==> config.mk <==
export PLATFORM = asap7
export DESIGN_NAME = ro_enable_decoder
export DESIGN_NICKNAME = d
export VERILOG_FILES = /design/src/rtl/ro_enable_decoder_pkg.sv /design/src/rtl/ro_enable_decoder_onehot_decode.sv /design/src/rtl/ro_enable_decoder.sv
export SDC_FILE = /design/constraint.sdc
export NUM_CORES = 1
export LEC_CHECK = 0
export BUFFER_PORTS_ARGS = -buffer_cell BUFx4_ASAP7_75t_R
export CAP_MARGIN = 20
export CORE_MARGIN = 0.5
export CORE_UTILIZATION = 36
export CORNER = TC
export DETAILED_ROUTE_END_ITERATION = 10
export SLEW_MARGIN = 20
export SYNTH_ARGS = -nofsm -noshare
export SYNTH_HDL_FRONTEND = slang
export SYNTH_SLANG_ARGS = --single-unit
==> constraint.sdc <==
# times in ps, capacitances in fF
create_clock -name clk -period 690 [get_ports clk]
set_input_delay 138 -clock clk [delete_from_list [all_inputs] [get_ports clk]]
set_output_delay 138 -clock clk [all_outputs]
set_load 1 [all_outputs]
==> src/rtl/ro_enable_decoder_pkg.sv <==
// ro_enable_decoder_pkg: shared FSM encoding, defaults and log2 helper
package ro_enable_decoder_pkg;
  typedef enum logic [1:0] {ST_IDLE, ST_ACTIVE, ST_GAP} state_t;
  localparam int GAP_CYCLES_DEF = 2;
  function automatic int clog2(input int v);
    int r;
    r = 0;
    while ((1 << r) < v) r++;
    return r;
  endfunction
endpackage

==> src/rtl/ro_enable_decoder_onehot_decode.sv <==
// onehot_decode: combinational index to one-hot decoder with range check
module onehot_decode #(
  parameter int DEPTH = 4,
  parameter int IW = 2
) (
  input  logic [IW-1:0]    idx,
  output logic [DEPTH-1:0] onehot,
  output logic             legal
);
  assign legal = 32'(idx) < DEPTH;
  assign onehot = legal ? DEPTH'(1) << idx : '0;
endmodule

==> src/rtl/ro_enable_decoder.sv <==
// ro_enable_decoder: registered one-hot RO enable with timed window and guard gap
module ro_enable_decoder
  import ro_enable_decoder_pkg::*;
#(
  parameter int DECODER_DEPTH = 4,
  parameter int log2N = 2,
  parameter int WIN_W = 16,
  parameter int GAP_CYCLES = GAP_CYCLES_DEF
) (
  input  logic                     clk,
  input  logic                     rst_n,
  input  logic [log2N-1:0]         IDX_IN,
  input  logic [WIN_W-1:0]         WINDOW,
  input  logic                     IDX_VALID,
  output logic                     IDX_READY,
  input  logic                     ABORT,
  output logic [DECODER_DEPTH-1:0] EN_OUT,
  output logic                     BUSY,
  output logic                     DONE,
  output logic                     ERR
);
  localparam int GW = clog2(GAP_CYCLES + 1);
  state_t st, st_n;
  logic [WIN_W-1:0] win, win_n;
  logic [GW-1:0] gap, gap_n;
  logic ab, ab_n, legal, done_n, err_n;
  logic [DECODER_DEPTH-1:0] onehot, en_n;
  onehot_decode #(.DEPTH(DECODER_DEPTH), .IW(log2N)) u_dec (
    .idx(IDX_IN),
    .onehot(onehot),
    .legal(legal)
  );
  // state, counters and every output are flops so EN_OUT never glitches
  always_ff @(posedge clk or negedge rst_n) begin
    if (!rst_n) begin
      st <= ST_IDLE;
      win <= '0;
      gap <= '0;
      ab <= 1'b0;
      EN_OUT <= '0;
      BUSY <= 1'b0;
      DONE <= 1'b0;
      ERR <= 1'b0;
      IDX_READY <= 1'b1;
    end else begin
      st <= st_n;
      win <= win_n;
      gap <= gap_n;
      ab <= ab_n;
      EN_OUT <= en_n;
      BUSY <= st_n != ST_IDLE;
      DONE <= done_n;
      ERR <= err_n;
      IDX_READY <= st_n == ST_IDLE;
    end
  end
  // next state: abort latches into ab so DONE is suppressed at the end of the gap
  always_comb begin
    st_n = st;
    win_n = win;
    gap_n = gap;
    ab_n = ab;
    en_n = EN_OUT;
    done_n = 1'b0;
    err_n = 1'b0;
    case (st)
      ST_IDLE: if (IDX_VALID) begin
        err_n = !legal;
        if (legal) begin
          ab_n = 1'b0;
          win_n = WINDOW;
          gap_n = GW'(GAP_CYCLES);
          en_n = WINDOW == '0 ? '0 : onehot;
          st_n = WINDOW == '0 ? ST_GAP : ST_ACTIVE;
        end
      end
      ST_ACTIVE: if (ABORT || win == WIN_W'(1)) begin
        st_n = ST_GAP;
        en_n = '0;
        ab_n = ABORT;
      end else begin
        win_n = win - WIN_W'(1);
      end
      ST_GAP: begin
        ab_n = ab | ABORT;
        gap_n = gap - GW'(1);
        if (gap == GW'(1)) begin
          st_n = ST_IDLE;
          done_n = !(ab | ABORT);
        end
      end
      default: st_n = ST_IDLE;
    endcase
  end
endmodule

Word-level counts from Yosys, hierarchy flattened:

Cells that the tools add are included.

* muxes and demuxes: 19
* add/subtract/negate cells: 2
* reductions and logical operators: 13
* shift operators: 1
* bitwise operators: 1
* eq/ne operators: 7

Operators with widths (count)
* $mux 16: 2
* $pmux 16 s2: 1
* $eq 16x1->1 const B: 1
* $logic_not 16->1: 1
* $sub 16x1->16 const B: 1
* $mux 4: 3
* $mux 2: 5
* $reduce_and 3->1: 3
* $pmux 4 s2: 1
* $ne 2x2->1 const B: 3
* $pmux 2 s3: 1
* $reduce_bool 2->1: 3
* $eq 2x1->1 const B: 2
* $logic_not 2->1: 2
* $mux 1: 4
* $pmux 2 s2: 1
* $shl 1x2->4 const A: 1
* $pmux 1 s3: 1
* $reduce_bool 3->1: 1
* $eq 2x2->1 const B: 1
* $reduce_and 2->1: 1
* $sub 2x1->2 const B: 1
* $logic_not 1->1: 1
* $logic_or 1x1->1: 1
* $or 1x1->1: 1

* output and inout port bits: 8
* register bits: 28
* input bits: 22

Logic depth before layout (Yosys ltp):

Gate-level depths: netlist (run 1).

* word-level depth: 5
* mapped depth: 7
* depth with buffers taken out: 5

Hierarchy:

A second synthesis (run 1) with hierarchy kept.

* cells, all modules: 204
* area total of the unflattened synthesis: 27.367 um^2

By module, submodules not included
* ro_enable_decoder: instances 1, area each 26.783 um^2, seq. area each 10.993 um^2, cells an instance 197
* onehot_decode: instances 1, area each 0.583 um^2, seq. area each 0.000 um^2, cells an instance 7

Worst setup path after synthesis (run 1):

No wires, ideal clock.

* path kind: in2reg
* from: in IDX_VALID
* to: reg win[1]
* arrival time: 276.0 ps
* buffers on the path: 2
* stages: 6
* setup slack: 385.4 ps
* cell sequence: INVx1 OR3x1 BUFx3 BUFx2 AO32x1 AOI22x1

* cells in the longest elaborated chain, start to end: 2

RTL lines
* start: declaration: line ro_enable_decoder.sv:14 `input logic IDX_VALID,`
* $ne 2x2->1 (no line)
* $reduce_and 3->1 (no line)
* end signal: assignment: line ro_enable_decoder.sv:47 `win <= win_n;`
* end: declaration: line ro_enable_decoder.sv:24 `logic [WIN_W-1:0] win, win_n;`

Every way passes these cells.
A chain may end at the register's enable or synchronous reset.

Final worst setup path (run 1):

* from: reg st[0]
* to: reg win[14]

* cells in the longest elaborated chain, start to end: 3
* elaborated cells on any way between the ends: 7
* classes of those cells: 3 x eq/ne; 1 x mux; 3 x reduce/logical

RTL lines
* start: declaration: line ro_enable_decoder.sv:23 `state_t st, st_n;`
* start signal: assignment: line ro_enable_decoder.sv:46 `st <= st_n;`
* $eq 2x1->1 / $logic_not 2->1 (equally long branches): line ro_enable_decoder.sv:66 `case (st)`
* $ne 2x2->1 (no line) / $reduce_bool 2->1 (equally long branches)
* $reduce_and 3->1 (no line)

Several ways; a longest one is shown, not always the timed one.

==> impl_metrics.ini, run 1 <==
[timing]
post-route-min-period_ps = 424
hold_violations = 0
clock_skew_ps = 5.68
setup_slack_ps = 266
slew_viol_final = 0
setup-tns-final_ps = 0
fmax_mhz = 2360
relSlewSlack_pct = 29.3
timing_worst_slew_pin_value_ps = 226
setup_viol_count_final = 0
min_period_over_period_pct = 61.4
rsz0062_at_grt = false

[place]
detailed_place_hpwl_um = 393
dpl.cell_count = 311
globalplace.congestion = 0.515
dp_slack_ps = 273
port_buffers = 28

[routing]
drt_iter0_drc = 53
postRouteAntennaNets = 0
route.detailed.wl_per_inst_um = 1.71
post_drt_via_cell_ratio = 6.79
remaining_drc_errors = 0
detailedRoute.firstPassIterationCount = 4
drt_wl_total_um = 539
routed-via-count = 2138

[critical_path]
crit_path_max_incr_delay_ps = 109
critical_path.slowest_cell = NAND2x1_ASAP7_75t_R
worst_ep_required_time_ps = 743
startpoint_type = flip-flop
worst-r2r-setup-slack_ps = 266
critical_path.n_buffers_inverters = 1
cp_delay_by_family_top = simple AND/OR/NAND/NOR gates
timing.rr.end = win[14]
critical_path_cell_list = INVx1 > NAND2x1 > AO211x2 > NAND2x2 > AO221x2
timing_worst_setup_path_type = flip-flop to flip-flop
endpoint_type_of_the_worst_setup_path = flip-flop
regToRegStartpoint = st[0]
worstPathMaxFanout = 27
r2r.worst_path.cells = 5
arrival_ps = 476

[clock_network]
cts_hold_buf = 0
cts_root_buffer = BUFx2_ASAP7_75t_R
postCtsSetupBuffers = 0
h-tree-depth = 1
clk_pin_slew_worst_paths_ps = 49
clock_sinks = 28
tritoncts.num_buffers = 3
tritoncts = done
cts.repair.resized = 0
worstSkewPairLatency_ps = 53
clock_path_buffers = 2

[die]
initial_util_pct = 36.5
boundaryPins = 30
die_h_um = 9.70
site_row_count = 32
core_region_area_um2 = 74.6
floorplan.die.width_um = 9.70
floorplan.die_area_um2 = 94.1

[cells_and_area]
area_overhead_vs_synth_pct = 18.3
post_route_cells_drive_above_1_share_pct = 20.3
fillCellCount = 427
num_antenna_cells = 0
design.final.nets = 274
final_non_filler_cells = 315

[hold_path]
min_from = EN_OUT[3]
min-delay-path-class = flip-flop to flip-flop
worst_hold_path_cells = 1
min_to = EN_OUT[3]

[synthesis]
synth_xor_area_share_pct = 0
syn_inst = 205
ys_seq_elements = 28
ys_types = 33
synth_compound_area_share_pct = 27.6
yosys_most_used_dff = DFFASRHQNx1_ASAP7_75t_R
syn_area_per_cell_um2 = 0.133
seq_area_frac_synth_pct = 39.0
synthSimpleGateAreaFrac_pct = 23.1
postSynth.asyncResetShare_pct = 100
yosysWarningCount = 1
syn-cell-area_um2 = 27.3
synth_adder_area_share_pct = 0
synth_comb_area_leader = compound AO/OA/AOI/OAI gates

[power]
p_per_area_nw_per_um2 = 8230
design_power_total_mw = 0.265
static-leakage-power_nw = 20.1
peakVddDrop_mv = 1.47

[global_route]
grt_first_pass_wirelength_um = 893
first_global_vias = 1925
largest_net_degree_at_the_start_of_global_routing = 29
grt_usage_pct = 7.20
grt.overflow.total = 0

[outcome]
status = complete, no violations

[job]
maxCapViolations = 0
flip-flops by register name (all words and copies together), names as in the netlist:
name       cells
ab             1
st             2
win           16
DONE           1
EN_OUT         4
BUSY           1
gap            2
IDX_READY      1
synth_stat cells (all sizes together) (5+ instances only):
cell / number / area share (%)
DFFASRHQN: 28 / 39
NAND2: 10 / 3.4
OR5: 6 / 2.6
AO221: 8 / 4.3
AO32: 5 / 2.1
AND4: 7 / 2.7
OR3: 10 / 3.2
AND3: 12 / 3.9
AOI22: 8 / 4.3
BUF: 13 / 4.4
INV: 35 / 5.6
NOR2: 6 / 1.9
OAI21: 9 / 3.9
AND2: 7 / 2.2
AO21: 16 / 5.1
AOI21: 7 / 3.0
where the power goes:
part | total, mW | switching [mW] | leakage [nW] | internal, mW
Sequential | 0.110 | 0.0296 | 4.93 | 0.0805
Combinational | 0.135 | 0.0715 | 14.9 | 0.0635
Clock | 0.0202 | 0.0150 | 0.281 | 0.00519
worst max path at each step:
stage | end | startpoint | cells after the start
after detailed placement | win[14] | st[0] | 5
after global routing | win[14] | st[0] | 5
after floorplan | win[1] | IDX_VALID | 6
final | win[14] | st[0] | 5
after CTS | win[14] | st[0] | 5
after global placement | win[14] | st[0] | 5
cells in the final DEF, fill, tap and decap left out, types with 2 or more instances in the layout:
cell / count
AND3x1_ASAP7_75t_R: 12
AO32x1_ASAP7_75t_R: 5
TIEHIx1_ASAP7_75t_R: 28
AND5x1_ASAP7_75t_R: 3
AND2x2_ASAP7_75t_R: 7
AOI21x1_ASAP7_75t_R: 7
NOR2x1_ASAP7_75t_R: 6
INVx1_ASAP7_75t_R: 35
AO221x1_ASAP7_75t_R: 7
OR4x1_ASAP7_75t_R: 2
OR3x1_ASAP7_75t_R: 10
BUFx4_ASAP7_75t_R: 28
OA21x2_ASAP7_75t_R: 4
AO21x1_ASAP7_75t_R: 16
AOI22x1_ASAP7_75t_R: 8
BUFx2_ASAP7_75t_R: 3
OR5x1_ASAP7_75t_R: 6
OAI21x1_ASAP7_75t_R: 9
NAND2x1_ASAP7_75t_R: 9
DFFASRHQNx1_ASAP7_75t_R: 28
AND4x2_ASAP7_75t_R: 2
AND4x1_ASAP7_75t_R: 5
OA211x2_ASAP7_75t_R: 2
per-stage QoR:
stage	hold WS, ps	utilization, %	area (um^2)
final	53.8	43.2	32.2
after global routing	56.9	43.2	32.2
after CTS	54.4	43.2	32.2
after detailed placement	56.7	42.8	31.9
after global placement	56.4	42.8	31.9
after floorplan	54.8	-	28.4
routing by layer:
metal / wire [um] / part of all wire, % / up-vias / GRT usage [%]
M2: 218 / 40 / 1200 / 17.1
M5: 17 / 3.2 / 0 / 2.07
M7: 0 / 0 / - / 0
M1: - / - / 800 / -
M6: 0 / 0 / 0 / 0
M3: 274 / 51 / 111 / 14.8
M4: 30 / 5.6 / 27 / 0.888
area by class of cell:
cell class / instances / area [um^2] / share of cell area, %
well taps: 64 / 1.87 / 5.79
flip-flops and latches: 28 / 10.6 / 32.9
clock buffers: 3 / 0.219 / 0.678
repair buffers: 28 / 2.86 / 8.86
inverters: 35 / 1.53 / 4.75
tie cells: 29 / 1.27 / 3.93
clock inverters: 1 / 0.0729 / 0.226
multi-input cells: 127 / 13.8 / 42.8
cells by family (layout without fill, tap and decap cells):
group           count (synthesis)  in the layout
flops                          28             28
simple gates                   64             64
buf+inv                        48             67
compound gates                 63             63
other cells                     2             29
No activity file was read; power rests on OpenSTA's default activity.
==> inputs of run 2 (changes only) <==
Settings changed: ABC_AREA set to 1.
Clock period 690 ps to 380 ps, I/O delays scaled along.
==> run 2 against run 1 <==
Compared with the run above: cell count is 18% higher; register-to-register slack worse by 200 ps; sequential power is 68% higher; sequential cell count stayed put; non-clock buffer count is 6 higher; wire length is 0.74% lower; critical path depth is 3 higher; clock-buffer cell count stayed put; die area is 14% higher; synthesized cell count is 22% higher.
==> impl_metrics.ini, run 2 <==
[power]
p_per_area_nw_per_um2 = 15400
peakVddDrop_mv = 3.44
seq_power_share_pct = 31.9
internal_power_mw = 0.300
sw_frac_of_total_pct = 48.1
static-leakage-power_nw = 23.7
clockPowerShare_pct = 6.5
net-switching-power_mw = 0.279
combPwrFrac_pct = 61.6

[cells_and_area]
highest_count_cells_in_the_layout_ignoring_fill_and_taps = NAND2x1_ASAP7_75t_R, INVx1_ASAP7_75t_R, NOR2x1_ASAP7_75t_R, AO21x1_ASAP7_75t_R
num_antenna_cells = 0
postLayoutCoreUtil_pct = 44.0
max_ffs_per_register = 16
final_non_filler_cells = 373
design.final.nets = 328
fillCellCount = 454
area_overhead_vs_synth_pct = 18.5
post_route_cells_drive_above_1_share_pct = 25.6
reg_top3 = win x16, EN_OUT x4
most_frequent_standard_cell_in_the_layout_excluding_fill_and_tap_cells = NAND2x1_ASAP7_75t_R
register_with_the_most_flip_flops = win

[routing]
detailedRoute.firstPassIterationCount = 2
drt_iter0_drc = 12
route.detailed.wl_per_inst_um = 1.43
dr_wl_m3_um = 272
post_drt_via_cell_ratio = 5.69
postRouteAntennaNets = 0
drt_wl_total_um = 535
remaining_drc_errors = 0
top_layer_used = M5
wl_m2_um = 220
routed-via-count = 2124
detailroute.wirelength.m4_um = 29

[synthesis]
yosys_most_used_dff = DFFASRHQNx1_ASAP7_75t_R
syn_area_per_cell_um2 = 0.127
ys_seq_elements = 28
yosys.cell_count.top_type = NAND2x1_ASAP7_75t_R
yosysWarningCount = 1
synth_adder_area_share_pct = 0
synth_comb_area_leader = simple AND/OR/NAND/NOR gates
synth.largest_area_cell = DFFASRHQNx1_ASAP7_75t_R
synth_area_leaders = DFFASRHQNx1_ASAP7_75t_R, NAND2x1_ASAP7_75t_R, NOR2x1_ASAP7_75t_R
syn_inst = 250
synth_compound_area_share_pct = 23.6
share_of_yosys_cell_area_claimed_by_the_top_area_cell_type_pct = 33.5
syn-cell-area_um2 = 31.7
synthSimpleGateAreaFrac_pct = 32.3
ys_types = 31
postSynth.asyncResetShare_pct = 100
seq_area_frac_synth_pct = 33.5
ys_top_cells_by_count = NAND2x1_ASAP7_75t_R, INVx1_ASAP7_75t_R, NOR2x1_ASAP7_75t_R, AO21x1_ASAP7_75t_R, DFFASRHQNx1_ASAP7_75t_R
synth_xor_area_share_pct = 1.01

[timing]
clock_skew_ps = 7.14
setup_slack_ps = 70.1
min_period_over_period_pct = 81.6
relSlewSlack_pct = 71.1
rsz0062_at_grt = false
timing_worst_slew_pin_value_ps = 92.4
setup_viol_count_final = 0
setup-tns-final_ps = 0
post-route-min-period_ps = 310
hold_violations = 0
slew_viol_final = 0
final.hold.worst_slack_ps = 23.3
fmax_mhz = 3230

[critical_path]
worst_ep_required_time_ps = 417
timing_worst_setup_path_type = flip-flop to flip-flop
critical_path.slowest_cell = DFFASRHQNx1_ASAP7_75t_R
startpoint_type = flip-flop
r2r.worst_path.cells = 8
critical_path.n_buffers_inverters = 1
worstPathMaxFanout = 12
critical_path_cell_list = NAND2x2 > NOR2x2 > NAND2x1 > OAI21x1 > OAI21x1 > BUFx6f > NAND3x1 > NAND2x1
cp_delay_by_family_top = simple AND/OR/NAND/NOR gates
endpoint_type_of_the_worst_setup_path = flip-flop
arrival_ps = 347
worstSetupStartpoint = win[5]
crit_path_max_incr_delay_ps = 89
worst-r2r-setup-slack_ps = 70
timing.rr.end = win[8]
regToRegStartpoint = win[5]

[clock_network]
cts_hold_buf = 0
tritoncts.num_buffers = 3
cts_root_buffer = BUFx2_ASAP7_75t_R
worstSkewPairLatency_ps = 55
clock_sinks = 28
postCtsSetupBuffers = 0
cts.repair.resized = 0
h-tree-depth = 1
tritoncts = done
clk_pin_slew_worst_paths_ps = 52
clock_path_buffers = 2

[place]
dpl.cell_count = 369
globalplace.congestion = 0.524
detailed_place_hpwl_um = 420
dp_slack_ps = 78.7
port_buffers = 28

[die]
floorplan.die_area_um2 = 108
die_h_um = 10.4
core_region_area_um2 = 85.3
boundaryPins = 30
floorplan.die.width_um = 10.4
initial_util_pct = 37.1
site_row_count = 34

[global_route]
largest_net_degree_at_the_start_of_global_routing = 29
grt.overflow.total = 0
grt_usage_pct = 6.48
grt_first_pass_wirelength_um = 908
first_global_vias = 2105

[outcome]
status = complete, no violations

[job]
maxCapViolations = 0

[hold_path]
min-delay-path-class = primary input to asynchronous set/reset pin
[run 2: cell count changes after synthesis, sizes merged, moves of 5 or more]
cell / delta
OR3: -9
AND3: -9
NAND2: +33
AO221: -7
NOR2: +30
AOI21: +6
AOI22: -8
OR5: -6
AO32: -5
AO21: +13
[run 2: cell families after synthesis]
logic type / Yosys count
other: 2
buffers and inverters: 49
AOI/OAI and AO/OA: 69
and+or+nand+nor: 100
DFF: 28
xor gates and xnor gates: 2
[run 2: per-stage QoR]
step / total power [mW] / cell area, um^2
finish: 0.579 / 37.5
global route: 0.607 / 37.5
CTS: 0.585 / 37.5
detailed placement: 0.547 / 37.2
global placement: 0.545 / 37.2
floorplan: 0.504 / 32.8
[run 2: power groups by stage]
stage | clock (mW) | combinational [mW] | sequential (mW)
global placement | 0 | 0.358 | 0.187
global route | 0.0411 | 0.377 | 0.188
CTS | 0.0393 | 0.360 | 0.185
finish | 0.0376 | 0.357 | 0.185
floorplan | 0 | 0.323 | 0.181
detailed placement | 0 | 0.359 | 0.188
[run 2: worst max-delay path by stage]
stage                           end  slack [ps]  cells past startpoint
after floorplan           EN_OUT[0]         112                      8
after global placement      win[14]          83                      8
after detailed placement    win[14]          79                      8
after CTS                   win[14]          73                      8
after global routing         win[8]          60                      8
final                        win[8]          70                      8
[run 2: area by class of cell]
type	count	area, um^2	share of cell area [%]
Multi-Input combinational cell	171	18.0	48.1
Sequential cell	28	10.6	28.3
Timing Repair Buffer	34	3.50	9.33
Tap cell	68	1.98	5.29
Inverter	39	1.82	4.86
Tie cell	29	1.27	3.38
Clock buffer	3	0.219	0.583
Clock inverter	1	0.0729	0.194
[run 2: worst register-to-register path, stage delays in order, from the launching register on]
cell                     delay [ps]
DFFASRHQNx1_ASAP7_75t_R          89
NAND2x2_ASAP7_75t_R              30
NOR2x2_ASAP7_75t_R               23
NAND2x1_ASAP7_75t_R              17
OAI21x1_ASAP7_75t_R              12
OAI21x1_ASAP7_75t_R              47
BUFx6f_ASAP7_75t_R               40
NAND3x1_ASAP7_75t_R              19
NAND2x1_ASAP7_75t_R              15
[run 2: per-layer routing]
layer | vias to the layer above | global-route usage [%]
M2 | 1145 | 15.2
M4 | 18 | 1.27
M1 | 872 | -
M7 | - | 0
M6 | 0 | 0
M5 | 0 | 1.62
M3 | 89 | 13.3
==> inputs of run 3 (changes only) <==
Clock period 380 ps to 290 ps, I/O delays scaled along.
==> run 3 against run 2 <==
Compared with the run above: register-to-register slack lost 60 ps; critical path depth stayed put; clock power is 32% higher; via count rose by 1.3%; first-iteration DRC count increased by 100%; sequential power up 23%; non-clock buffer count increased by 12; cell area up 2.7%; global-route usage up 0.27 points; setup slack got worse by 60 ps; core utilization increased by 1.2 points.
==> impl_metrics.ini, run 3 (synthesis results as in run 2) <==
[power]
static-leakage-power_nw = 25.1
sw_frac_of_total_pct = 47.3
seq_power_share_pct = 28.9
p_per_area_nw_per_um2 = 20400
net-switching-power_mw = 0.373
internal_power_mw = 0.415
clockPowerShare_pct = 6.3
peakVddDrop_mv = 4.31
combPwrFrac_pct = 64.8

[cells_and_area]
most_frequent_standard_cell_in_the_layout_excluding_fill_and_tap_cells = NAND2x1_ASAP7_75t_R
area_overhead_vs_synth_pct = 21.7
register_with_the_most_flip_flops = win
postLayoutCoreUtil_pct = 45.2
post_route_cells_drive_above_1_share_pct = 28.4
num_antenna_cells = 0
reg_top3 = win x16, EN_OUT x4
design.final.nets = 340
highest_count_cells_in_the_layout_ignoring_fill_and_taps = NAND2x1_ASAP7_75t_R, INVx1_ASAP7_75t_R, NOR2x1_ASAP7_75t_R, AO21x1_ASAP7_75t_R
max_ffs_per_register = 16

[place]
globalplace.congestion = 0.550
port_buffers = 28
detailed_place_hpwl_um = 438

[timing]
slew_viol_final = 0
relSlewSlack_pct = 76.9
rsz0062_at_grt = false
fmax_mhz = 3580
timing_worst_slew_pin_value_ps = 74.0
setup-tns-final_ps = 0
min_period_over_period_pct = 96.4
final.hold.worst_slack_ps = 4.03
hold_violations = 0
clock_skew_ps = 6.77
post-route-min-period_ps = 279
setup_viol_count_final = 0

[clock_network]
cts_hold_buf = 0
clock_sinks = 28
tritoncts.num_buffers = 3
worstSkewPairLatency_ps = 55
h-tree-depth = 1
clk_pin_slew_worst_paths_ps = 53
cts_root_buffer = BUFx2_ASAP7_75t_R
tritoncts = done
clock_path_buffers = 2

[critical_path]
arrival_ps = 320
critical_path.slowest_cell = DFFASRHQNx1_ASAP7_75t_R
crit_path_max_incr_delay_ps = 81
worstPathMaxFanout = 10
critical_path_cell_list = NAND2x2 > NOR2x1 > NAND2x1 > OAI21x1 > OAI21x1 > BUFx4f > AOI21x1 > AOI21x1
worst_ep_required_time_ps = 331
timing_worst_setup_path_type = flip-flop to flip-flop
endpoint_type_of_the_worst_setup_path = flip-flop
startpoint_type = flip-flop

[routing]
remaining_drc_errors = 0
drt_iter0_drc = 24
detailedRoute.firstPassIterationCount = 3
drt_wl_total_um = 555
postRouteAntennaNets = 0
route.detailed.wl_per_inst_um = 1.44
post_drt_via_cell_ratio = 5.59
routed-via-count = 2152

[die]
boundaryPins = 30
floorplan.die.width_um = 10.4
floorplan.die_area_um2 = 108
core_region_area_um2 = 85.3
site_row_count = 34
initial_util_pct = 37.1
die_h_um = 10.4

[global_route]
grt_first_pass_wirelength_um = 948
grt.overflow.total = 0
first_global_vias = 2181
grt_usage_pct = 6.75
largest_net_degree_at_the_start_of_global_routing = 29

[job]
maxCapViolations = 0

[hold_path]
min-delay-path-class = primary input to asynchronous set/reset pin

[outcome]
status = complete, no violations
## run 3: path summary, 6_finish.rpt
check | start | end | slack, ps | depth (start not counted)
max | win[9] | win[13] | 11 | 8
min | rst_n | win[3] | 4 | 1
max reg2reg | win[9] | win[13] | 11 | 8
min reg2reg | gap[1] | DONE | 62 | 1
max in group asynchronous | rst_n | IDX_READY | 239 | 1
min in group clk | IDX_IN[0] | EN_OUT[2] | 27 | 4
## run 3: final cells by class
| class | instances | area, um^2 |
|---|---|---|
| fill | 467 | 46.7 |
| multi-input combinational | 171 | 18.0 |
| sequential | 28 | 10.6 |
| timing repair buffer | 46 | 4.52 |
| tap | 68 | 1.98 |
| inverter | 39 | 1.82 |
| tie | 29 | 1.27 |
| clock buffer | 3 | 0.219 |
| clock inverter | 1 | 0.0729 |
## run 3: through the flow
| step | power, mW | std cells | area, um^2 | setup WS (ps) |
|---|---|---|---|---|
| floorplan | 0.661 | 277 | 32.8 | 21.8 |
| global placement | 0.733 | 376 | 37.8 | 8.54 |
| global route | 0.825 | 385 | 38.5 | 0.154 |
| CTS | 0.784 | 380 | 38.1 | 1.58 |
| finish | 0.788 | 385 | 38.5 | 10.6 |
| detailed placement | 0.735 | 376 | 37.8 | 8.35 |
## run 3: metal layers
metal | part of all wire, % | GRT usage (%) | wire length, um
M2 | 44 | 16.6 | 244
M6 | 0 | 0 | 0
M3 | 50 | 13.6 | 276
M7 | 0 | 0 | 0
M4 | 4.3 | 1.08 | 24
M5 | 1.6 | 1.51 | 9
## run 3: power groups by stage
| stage | combinational, mW | clock [mW] | sequential (mW) |
|---|---|---|---|
| 6_report | 0.511 | 0.0495 | 0.228 |
| 5_1_grt | 0.539 | 0.0536 | 0.232 |
| 4_1_cts | 0.504 | 0.0512 | 0.229 |
| 3_5_place_dp | 0.502 | 0 | 0.233 |
| 3_3_place_gp | 0.500 | 0 | 0.233 |
| 2_1_floorplan | 0.423 | 0 | 0.237 |
## run 3: worst max-delay path: cells and delay by family, from the launching register on
family	cells	cell delay, ps
AO/OA/AOI/OAI	4	70
buffers and inverters	1	37
flip-flops	1	81
AND/OR/NAND/NOR	3	75
## run 3: what timing repair did
action / CTS / global route
gates resized for setup: 0 / 1
setup endpoints to repair: 0 / 10
setup buffers: 0 / 5
